<file path="src/rtl/seg7_scan_driver.sv">
// Time-multiplexed hex driver for a common-anode 7-segment bank with frame-synchronous value commits.
// Optional leading-zero blanking is enabled with SEG7_LEADING_ZERO_BLANK_EN.
module seg7_scan_driver #(
    parameter int NUM_DIGITS  = 8,
    parameter int REFRESH_DIV = 100000
) (
    input  logic                    clk,
    input  logic                    reset,
    input  logic [4*NUM_DIGITS-1:0] value,
    input  logic [NUM_DIGITS-1:0]   dp_in,
    input  logic [NUM_DIGITS-1:0]   digit_en,
    input  logic                    load,
    output logic [NUM_DIGITS-1:0]   an,
    output logic [6:0]              seg,
    output logic                    dp,
    output logic                    frame_done
);

    localparam int PW = (REFRESH_DIV > 1) ? $clog2(REFRESH_DIV) : 1;
    localparam int IW = (NUM_DIGITS > 1) ? $clog2(NUM_DIGITS) : 1;

    logic [PW-1:0]           cnt;
    logic [IW-1:0]           idx;
    logic [4*NUM_DIGITS-1:0] stage_val;
    logic [NUM_DIGITS-1:0]   stage_dp;
    logic                    pending;
    logic [4*NUM_DIGITS-1:0] disp_val;
    logic [NUM_DIGITS-1:0]   disp_dp;

    logic                    tick;
    logic                    last_slot;
    logic                    boundary;
    logic [NUM_DIGITS-1:0]   blank;
    logic [NUM_DIGITS-1:0]   an_nx;
    logic [6:0]              seg_nx;
    logic                    dp_nx;

    function automatic logic [6:0] hex7(input logic [3:0] n);
        logic [6:0] s;
        unique case (n)
            4'h0: s = 7'b1000000;
            4'h1: s = 7'b1111001;
            4'h2: s = 7'b0100100;
            4'h3: s = 7'b0110000;
            4'h4: s = 7'b0011001;
            4'h5: s = 7'b0010010;
            4'h6: s = 7'b0000010;
            4'h7: s = 7'b1111000;
            4'h8: s = 7'b0000000;
            4'h9: s = 7'b0010000;
            4'hA: s = 7'b0001000;
            4'hB: s = 7'b0000011;
            4'hC: s = 7'b1000110;
            4'hD: s = 7'b0100001;
            4'hE: s = 7'b0000110;
            default: s = 7'b0001110;
        endcase
        return s;
    endfunction

    assign tick      = (cnt == PW'(REFRESH_DIV - 1));
    assign last_slot = (idx == IW'(NUM_DIGITS - 1));
    assign boundary  = tick && last_slot;

`ifdef SEG7_LEADING_ZERO_BLANK_EN
    logic zero_run;

    // Walk from the most significant digit down; a digit blanks while everything above it is a bare zero.
    always_comb begin
        blank    = '0;
        zero_run = 1'b1;
        for (int unsigned k = 0; k < NUM_DIGITS; k++) begin
            zero_run = zero_run && (disp_val[4*(NUM_DIGITS-1-k) +: 4] == 4'h0)
                                && !disp_dp[NUM_DIGITS-1-k];
            if (k != NUM_DIGITS - 1)
                blank[NUM_DIGITS-1-k] = zero_run;
        end
    end
`else
    assign blank = '0;
`endif

    always_comb begin
        an_nx  = '1;
        seg_nx = 7'h7F;
        dp_nx  = 1'b1;
        for (int unsigned i = 0; i < NUM_DIGITS; i++) begin
            if (idx == IW'(i) && digit_en[i] && !blank[i]) begin
                an_nx[i] = 1'b0;
                seg_nx   = hex7(disp_val[4*i +: 4]);
                dp_nx    = ~disp_dp[i];
            end
        end
    end

    always_ff @(posedge clk or posedge reset) begin
        if (reset) begin
            cnt        <= '0;
            idx        <= '0;
            stage_val  <= '0;
            stage_dp   <= '0;
            pending    <= 1'b0;
            disp_val   <= '0;
            disp_dp    <= '0;
            frame_done <= 1'b0;
            an         <= '1;
            seg        <= 7'h7F;
            dp         <= 1'b1;
        end else begin
            an         <= an_nx;
            seg        <= seg_nx;
            dp         <= dp_nx;
            frame_done <= boundary;

            cnt <= tick ? '0 : cnt + PW'(1);
            if (tick)
                idx <= last_slot ? '0 : idx + IW'(1);

            if (load) begin
                stage_val <= value;
                stage_dp  <= dp_in;
            end

            // A load landing on the boundary bypasses staging so the new value is not a frame late.
            if (boundary) begin
                pending <= 1'b0;
                if (load) begin
                    disp_val <= value;
                    disp_dp  <= dp_in;
                end else if (pending) begin
                    disp_val <= stage_val;
                    disp_dp  <= stage_dp;
                end
            end else if (load) begin
                pending <= 1'b1;
            end
        end
    end

endmodule

</file>
<file path="config.mk">
export PLATFORM = ihp-sg13g2
export DESIGN_NAME = seg7_scan_driver
export DESIGN_NICKNAME = d
export VERILOG_FILES = /design/src/rtl/seg7_scan_driver.sv
export SDC_FILE = /design/constraint.sdc
export NUM_CORES = 1
export LEC_CHECK = 0
export ABC_AREA = 1
export BUFFER_PORTS_ARGS = -buffer_cell sg13g2_buf_2
export CAP_MARGIN = 20
export CELL_PAD_IN_SITES_DETAIL_PLACEMENT = 1
export CELL_PAD_IN_SITES_GLOBAL_PLACEMENT = 1
export CORE_UTILIZATION = 40
export DETAILED_ROUTE_END_ITERATION = 7
export PLACE_DENSITY_LB_ADDON = 0.25
export RECOVER_POWER = 25
export SYNTH_ARGS = -nofsm -noshare
export SYNTH_HDL_FRONTEND = slang
export SYNTH_SLANG_ARGS = --single-unit
</file>
<file path="constraint.sdc">
create_clock -name clk -period 8.6 [get_ports clk]
set_input_delay 2.58 -clock clk [delete_from_list [all_inputs] [get_ports clk]]
set_output_delay 2.58 -clock clk [all_outputs]
set_load 0.1 [all_outputs]
</file>
# Word-level counts from Yosys, hierarchy flattened
# Memory sizes are Yosys's and may differ from the RTL's.
# Cells that the tools add are included.
dict set report totals {
  elab_cells 82
  inputBits 51
  mem_count 8
  reg_bits 118
  mem_bits_ro 896
  output_inout_bits 17
}
dict set report op_classes {
  n_addsub 2
  eq_ne 8
  mux 32
  reduce_logical 13
  n_bitwise 8
}
# name words word_bits read_ports rd_clocked_by_memory_dff write_ports line_no
set mem_list {}
lappend mem_list {{(name not given)} 16 7 1 0 0 40} ;# unique case (n)
lappend mem_list {{(name not given)} 16 7 1 0 0 40}
lappend mem_list {{(name not given)} 16 7 1 0 0 40}
lappend mem_list {{(name not given)} 16 7 1 0 0 40}
lappend mem_list {{(name not given)} 16 7 1 0 0 40}
lappend mem_list {{(name not given)} 16 7 1 0 0 40}
lappend mem_list {{+2 memories} n/a n/a n/a n/a n/a n/a}
# op n
set ops {}
lappend ops {{$mux W32} 2}
lappend ops {{$mux W7} 8}
lappend ops {{$mux W1} 18}
lappend ops {{$add A17 B1 Y17 const B} 1}
lappend ops {{$eq A17 B17 Y1 const B} 1}
lappend ops {{$mux W17} 1}
lappend ops {{$mux W8} 2}
lappend ops {{$eq A3 B3 Y1 const B} 4}
lappend ops {{$logic_and A1 B1 Y1} 9}
lappend ops {{$not A1 Y1} 8}
lappend ops {{$eq A3 B2 Y1 const B} 2}
lappend ops {{$reduce_bool A2 Y1} 2}
lappend ops {{$add A3 B1 Y3 const B} 1}
lappend ops {{$eq A3 B1 Y1 const B} 1}
lappend ops {{$logic_not A3 Y1} 1}
lappend ops {{$mux W3} 1}
lappend ops {{$reduce_and A2 Y1} 1}

# Depth between registers and ports, before layout
# Gate-level depths: netlist of the first run.
dict set report depth {
  ltp_word 10
  ltp_mapped 15
  ltp_nobuf 14
}

# Worst setup path after synthesis of the first run
# OpenSTA, ideal clock, no wires.
dict set report synth_path {
  path_type {input to register}
  startpoint {input port digit_en[0]}
  endpoint {register seg[2]}
  required_ns 8.476
  path_stages 14
  arrival_ns 3.249
  setup_time_ns 0.124
  path_buffers 0
  path_slack_ns 5.227
  path_cell_list {inv_1 > nor2_1 > nand2_1 > a21oi_1 > nand2_1 > nand3_1 > nand2_1 > nand2_1 > nand2_1 > nand2_1 > nand2_1 > nand2_1 > nand2_1 > a21oi_1}
}
dict set report synth_via {
  elab_chain_len 9
}
# element line_no
set synth_rtl {}
lappend synth_rtl {{start, declared} 11} ;# input logic [NUM_DIGITS-1:0] digit_en,
lappend synth_rtl {{$logic_and A1 B1 Y1} 88} ;# if (idx == IW'(i) && digit_en[i] && !blank[i]) begin
lappend synth_rtl {{$mux W7 (8 in a row)} 88}
lappend synth_rtl {{end signal, assigned} 111} ;# seg <= seg_nx;
lappend synth_rtl {{end, declared} 14} ;# output logic [6:0] seg,
# No other way between the ends.
# A chain may end at the register's enable or synchronous reset.

==> run metrics, run 1 <==
crit path from=reset; I/O pin count=around 70; Slew HR=approximately 87%; CP Launch Type=input pin; post-route setup TNS=0 ps; Cell Area, Synth=11400 um^2; worst slew pin tran=~340 ps; Synth area leaders=dfrbpq_1 51%, nand2_1 9.1%, inv_1 8.3%; Worst-Skew Late Latency=370 ps; CTS Root Cell=buf_8; Net Sw Frac=approximately 16%; Peak VDD IR=0.00425 V; H-tree levels=5; Vias/cell=5.98; GRT Metal2 Usage=20.9%; die area=~42000 um^2; placed cell count=~900; Tmin final=~3600 ps; largest net degree at the start of global routing=17; Max Cap Violations=0; CP max FO=8; critical path class=input pin to async pin; RR Startpoint=cnt[0]; Hold WS=approximately 270 ps; Max clock buf depth=3; # diodes=0; Post-DP HPWL=19.0 mm; synthesis-to-layout area growth=18.8%; Core Box Area=28000 um^2; Post-synth top cells=174 x inv_1, 143 x nand2_1, 118 x dfrbpq_1; Post CTS Setup Buffer Count=0; fraction of layout cells with a size suffix above 1=between 10% and 20%; Avg Cell Area, Syn=approximately 14 um^2; Main synth FF type=dfrbpq_1; GPL Wtd Cong=~0.50; Worst path max stage delay=270 ps; Syn Inst Count=around 840; CP most frequent cell=buf_1; period utilization=42.1%; Final Hold Vio Count=0; clock tree sinks=118; DRC viols=0; Yosys top cell area share=50.5%; initial antenna violation count=0; static leakage power=882 nW; worst hold path startpoint=cnt[0]; Max Clock Skew=8.25 ps; post-cts resize count=0; worst min-delay path class=flop to flop; pins over their fanout limit=1; failing checks=fanout limit; top-count cell post-synth=inv_1; clock tree from TritonCTS=built; Final setup violation count=0; power share of the combinational group=3.0%; height of the die=204 um; hold buffer count at cts=0; Die Width=just over 200 um; slowest CP cell=buf_1; row cnt=44; Max Clk Rate=approximately 280 MHz; r2r worst-path depth=9; clock share of power=49.1%; area leader, netlist=dfrbpq_1; area of the multi-input gates=between 4000 and 5000 um^2; Critical Path AT=3800 ps; GR Util All Layers=8.09%; FF+latch count, synth=around 120; Metal3 Use GR=12.2%; CP cell instances=buf_2, inv_1, buf_1, buf_1, buf_1, buf_1, buf_1; tap cells=0; top cell family by delay on the critical path=buffers and inverters; RSZ-0062 raised after global routing=no; Mapped Nets=890; hold path cells=1; Max Slew Vio Count=0; Starting Density=40.8%; port buffer count=67; WL/cell=25.6 um; number of fill cells in the layout=between 1500 and 2000; CP bufs+invs=7; first-pass GRT wire length=39.2 mm; Reg area=roughly 5800 um^2; Worst-path clk slew=20 ps; sequential area share after synthesis=50.5%; pwr dens=117 nW/um^2; Post-Route WL=24.8 mm; Post-Layout Cell Count=969; critical path depth=7; Pint=1.33 mW; final-stage net count=1012; CTS Buf Count=49; Initial DRT Pass Iterations=4; 1st-iter DRT viols=358; net switching power=259 uW; Post-DRT Antenna Nets=0; Seq pwr share=between 40 and 50%; Worst EP required=roughly 8800 ps; busiest grt layer=Metal2; vias in the first global route=around 6000; Metal4 GRT Util=0.171%; Remaining Overflow, GRT=0; vias=5797; post-layout util=just under 50%; outcome=finished, violations left; endpoint class of the critical path=async pin; Synth Warn #=1; Netlist cell types=24
-- metrics by stage --
step           worst slack, ps  power, mW  area (um^2)
2_1_floorplan             3790      0.796        11400
3_3_place_gp              4670      0.812        12100
3_5_place_dp              4590      0.814        12100
4_1_cts                   4970       1.60        13600
5_1_grt                   4880       1.63        13600
6_report                  4980       1.59        13600
-- logic make-up after synthesis --
logic type | Yosys count | synth area share [%]
xor gates and xnor gates | 9 | 1.14
and+or+nand+nor | 313 | 22.4
buffers and inverters | 219 | 11.1
AOI/OAI and AO/OA | 180 | 14.7
DFF | 118 | 50.5
-- sequential cells by signal, indices dropped and copies added (netlist names), 3 cells and up --
signal	cells
cnt	17
idx	3
stage_val	32
stage_dp	8
disp_dp	8
seg	7
an	8
disp_val	32
-- placed cells by master (no fill, tap or decap), types with 22 or more instances in the layout --
master    count
a21oi_1      82
buf_1        56
buf_2        60
buf_8        33
dfrbpq_1    118
inv_1       184
nand2_1     144
nand3_1      51
nor2_1       55
nor3_1       22
o21ai_1      79
-- path summary, 6_finish.rpt --
path / endpoint / slack [ps]
hold reg to reg: cnt[0] / 270
setup reg to reg: cnt[16] / 6560
hold / removal: cnt[0] / 270
min in group asynchronous: cnt[11] / 2510
max in group clk: disp_val[19] / 5120
setup / recovery: stage_val[10] / 4980
-- power by group through the flow --
stage	Clock [mW]	Combinational (mW)	Sequential, mW
6_report	0.779	0.0474	0.760
5_1_grt	0.816	0.0542	0.760
4_1_cts	0.787	0.0491	0.760
3_5_place_dp	0	0.0487	0.765
3_3_place_gp	0	0.0472	0.765
2_1_floorplan	0	0.0283	0.768
-- final cells by class --
cell class | instances | area share [%]
Inverter | 174 | 6.97
Timing Repair Buffer | 116 | 7.00
Sequential cell | 118 | 42.5
Clock inverter | 10 | 0.400
Clock buffer | 49 | 11.1
Multi-Input combinational cell | 502 | 32.0
-- layer usage --
layer,up-vias,wire [um]
Metal1,3020,-
Metal2,2671,13700
Metal3,106,10400
Metal4,0,703
Metal5,-,0
No activity file was read; power rests on OpenSTA's default activity.
==> run 2: changes to the inputs <==
- clock period: 8.6 -> 3.8 ns (I/O delays scaled with it)
==> run 2 against run 1 <==
Net effect:
- the run still ends with fanout limit unresolved
- combinational power up 130%
- total power up 130%
- count of clock-buffer cells in the layout unchanged
- wire length down 0.78%
- hold slack about the same
- sequential power up 130%
- register-to-register slack worse by 4900 ps
- cell area up 0.17%
- critical endpoint is now disp_val[8]
- largest cell class unchanged
- largest power group unchanged
==> run metrics, run 2 (synthesized netlist as in run 1, its figures left out) <==
outcome=finished, violations left; failing checks=fanout limit; Critical Path AT=2570 ps; Reg2Reg Setup Slack=1680 ps; r2r worst-path depth=10; port buffer count=67; Crit Reg-Reg Endpoint=disp_val[8]; WL/cell=~25 um; Post CTS Setup Buffer Count=0; Initial DRT Pass Iterations=4; Max Clock Skew=around 15 ps; Max Slew Vio Count=0; first-pass GRT wire length=39.5 mm; period utilization=about three fifths; commonest non-fill, non-tap cells in the layout=184 x inv_1, 144 x nand2_1, 118 x dfrbpq_1; CP cell instances=buf_1, buf_1, o21ai_1, buf_1, buf_1, buf_1, buf_1, o21ai_1; commonest non-fill, non-tap cell in the layout=inv_1; GR Util All Layers=8.10%; clock tree from TritonCTS=built; H-tree levels=5; die area=41700 um^2; tap cells=0; row cnt=44; Max Clk Rate=429 MHz; crit path from=load; Slew HR=roughly 86%; hold path cells=1; largest net degree at the start of global routing=17; CTS Buf Count=49; DRC viols=0; Starting Density=40.8%; Vias/cell=a little under 6; CP Capture Point=disp_val[8]; I/O pin count=68; Remaining Overflow, GRT=0; Die Width=204 um; pins over their fanout limit=1; top cell family by delay on the critical path=buffers and inverters; Post-Route WL=24.6 mm; Final Hold Vio Count=0; GPL Wtd Cong=0.489; height of the die=204 um; number of fill cells in the layout=2027; pwr dens=263 nW/um^2; Worst-path clk slew=20 ps; Max clock buf depth=3; critical path depth=8; post-route setup TNS=0 ps; static leakage power=875 nW; Max Cap Violations=0; endpoint class of the critical path=flop; vias=between 5000 and 6000; # diodes=0; Post-DP HPWL=a little under 20 mm; CTS Root Cell=buf_8; top flop regs=disp_val (32), stage_val (32), cnt (17); critical path class=input pin to flop; 1st-iter DRT viols=256; Post-DRT Antenna Nets=0; worst min-delay path class=flop to flop; Final setup violation count=0; post-route cell area=13600 um^2; Worst EP required=4040 ps; Worst path max stage delay=320 ps; Tmin final=2330 ps; CP bufs+invs=6; fraction of layout cells with a size suffix above 1=11.5%; clock tree sinks=118; RSZ-0062 raised after global routing=no; hold buffer count at cts=0; slowest CP cell=o21ai_1; post-cts resize count=0; final-stage net count=around 1000; synthesis-to-layout area growth=19.0%; Placed Instance Area=between 10000 and 15000 um^2; Worst-Skew Late Latency=approximately 370 ps; initial antenna violation count=0; Peak VDD IR=0.00374 V; CP Launch Type=input pin; Core Box Area=28000 um^2; worst slew pin tran=359 ps; RR Startpoint=cnt[0]; vias in the first global route=~6000; CP most frequent cell=buf_1; CP max FO=8
## run 2: changes by cell type in the layout (fill, tap and decap cells not counted), sizes merged
cell,before,now
buf,165,167
## run 2: how the worst min path moves through the flow
stage,start,to,slack [ps]
floorplan,cnt[1],cnt[1],260
global placement,cnt[0],cnt[0],270
detailed placement,cnt[0],cnt[0],270
CTS,cnt[2],cnt[2],280
global route,cnt[0],cnt[0],290
finish,cnt[0],cnt[0],270
## run 2: power breakdown
| part | total, mW | internal, mW | switching (mW) |
|---|---|---|---|
| Clock | 1.75 | 1.25 | 0.492 |
| Sequential | 1.72 | 1.71 | 0.00681 |
| Combinational | 0.110 | 0.0343 | 0.0753 |
## run 2: routing by layer
metal / track usage (%) / routed length, um
Metal2: 21.1 / 13900
Metal3: 12.2 / 10200
Metal4: 0.107 / 507
Metal5: 0 / 0
## run 2: cell type report
type                    count  area (um^2)  area share (%)
repair buffers            118          963            7.08
flip-flops and latches    118         5780            42.5
clock buffers              49         1500            11.0
inverters                 174          947            6.96
multi-input cells         502         4370            32.1
clock inverters            10         54.4           0.400
## run 2: through the flow
stage	cells	power, mW	hold WS, ps	utilization [%]	worst slack (ps)
after floorplan	839	1.80	258	-	430
after global placement	912	1.84	268	43.2	1240
after detailed placement	912	1.84	274	43.2	1120
after CTS	971	3.60	281	48.7	1480
after global routing	971	3.68	286	48.6	1320
final	971	3.58	269	48.6	1470
==> run 3: changes to the inputs <==
- clock period: 3.8 -> 1.9 ns (I/O delays scaled with it)
==> run 3 against run 2 <==
Net effect:
- the flow still finishes with violations (fanout limit)
- first-iteration DRC count increased by 3.5%
- count of clock-buffer cells in the layout unchanged
- sequential power increased by 100%
- wire length increased by 2.1%
- global-route usage increased by 0.061 points
- sequential share of layout area decreased by 0.41 points
- critical path depth unchanged
- critical endpoint is now disp_val[9]
==> run metrics, run 3 (synthesized netlist as in run 1, its figures left out) <==
post-route cell area=13700 um^2; tap cells=0; Worst-Skew Late Latency=370 ps; WL/cell=25.5 um; Pint=6.00 mW; Tmin final=approximately 1600 ps; CP Launch Type=flop; number of fill cells in the layout=1991; hold buffer count at cts=0; Worst EP required=2130 ps; Final setup violation count=0; Max clock buf depth=3; Placed Instance Area=12200 um^2; 1st-iter DRT viols=~270; Vias/cell=5.87; CP bufs+invs=2; DRC viols=0; Reg2Reg Setup Slack=roughly 260 ps; CTS Buf Count=49; synthesis-to-layout area growth=20.2%; post-place setup slack=190 ps; CP cell instances=nand2_2, nor3_2, nand2_1, nor4_1, o21ai_1, buf_1, buf_1, o21ai_1; net switching power=1.15 mW; initial antenna violation count=0; Worst-path clk slew=20 ps; pwr dens=521 nW/um^2; Post CTS Setup Buffer Count=0; pins over their fanout limit=1; area of the multi-input gates=4380 um^2; endpoint class of the critical path=flop; H-tree levels=5; Final Hold Vio Count=0; Max Cap Violations=0; Initial DRT Pass Iterations=4; GPL Wtd Cong=0.496; row cnt=44; Critical Path AT=1880 ps; Max Clk Rate=between 600 and 700 MHz; Reg area=5780 um^2; I/O pin count=68; first-pass GRT wire length=about 40 mm; Max Clock Skew=10.1 ps; vias=5774; commonest non-fill, non-tap cell in the layout=inv_1; Post-Route WL=25.1 mm; GR Util All Layers=8.16%; Max Slew Vio Count=0; Slew HR=89.4%; Seq pwr share=48.0%; CP max FO=8; Starting Density=40.8%; commonest non-fill, non-tap cells in the layout=184 x inv_1, 143 x nand2_1, 118 x dfrbpq_1; # diodes=0; Core Box Area=28000 um^2; Die Width=204 um; post-route setup TNS=0 ps; top cell family by delay on the critical path=simple AND/OR/NAND/NOR gates; Post-Layout Cell Count=984; RSZ-0062 raised after global routing=no; Peak VDD IR=0.00654 V; clock tree from TritonCTS=built; Worst Slack Setup Final=255 ps; port buffer count=67; vias in the first global route=6204; outcome=finished, violations left; top flop regs=disp_val (32), stage_val (32), cnt (17); static leakage power=approximately 870 nW; worst min-delay path class=flop to flop; worst slew pin tran=266 ps; die area=about 42000 um^2; final-stage net count=1027; largest net degree at the start of global routing=17; Post-DP HPWL=19.7 mm; clock tree sinks=118; placed cell count=925; Remaining Overflow, GRT=0; slowest CP cell=dfrbpq_1; post-cts resize count=0; Worst path max stage delay=210 ps; fraction of layout cells with a size suffix above 1=12.8%; Total Power=between 7 and 8 mW; height of the die=around 200 um; CTS Root Cell=buf_8; power share of the combinational group=3.1%; Post-DRT Antenna Nets=0; failing checks=fanout limit; clock share of power=48.8%; Net Sw Frac=16.1%; critical path class=flop to flop; period utilization=around 87%
-- run 3: changes by cell type in the layout (fill, tap and decap cells not counted), sizes merged --
cell,before,now
buf,167,180
-- run 3: final cells by class --
class                   instances  share of cell area (%)
flip-flops and latches        118                    42.0
repair buffers                131                    7.84
clock buffers                  49                    10.9
clock inverters                10                   0.396
multi-input cells             502                    31.9
inverters                     174                    6.89
-- run 3: final timing paths --
path	start	end	cells past startpoint
max	cnt[0]	disp_val[9]	8
min	cnt[2]	cnt[2]	1
max reg2reg	cnt[0]	disp_val[9]	8
min reg2reg	cnt[2]	cnt[2]	1
max in group asynchronous	reset	cnt[13]	5
min in group asynchronous	reset	an[1]	3
-- run 3: layer usage --
metal	part of all wire (%)	vias up	track usage [%]	wire (um)
Metal1	-	3045	-	-
Metal2	55	2671	20.5	13800
Metal3	44	58	12.9	10900
Metal4	1.3	0	0.0748	337
Metal5	0	-	0	0
-- run 3: worst reg2reg max path, stage by stage (launching register included) --
cell and delay [ps]:
dfrbpq_1 210, nand2_2 90, nor3_2 150, nand2_1 140, nor4_1 210, o21ai_1 200, buf_1 210, buf_1 170
o21ai_1 120
-- run 3: power groups by stage --
stage	clock [mW]	sequential (mW)	combinational [mW]
after floorplan	0	3.46	0.128
after global placement	0	3.46	0.218
after detailed placement	0	3.46	0.228
after CTS	3.54	3.44	0.230
after global routing	3.67	3.44	0.252
final	3.50	3.44	0.222
-- run 3: stage by stage --
| stage | hold slack (ps) | utilization [%] |
|---|---|---|
| final | 281 | 49.1 |
| after CTS | 281 | 49.1 |
| after global routing | 296 | 49.1 |
| after floorplan | 258 | - |
| after global placement | 269 | 43.5 |
| after detailed placement | 274 | 43.5 |
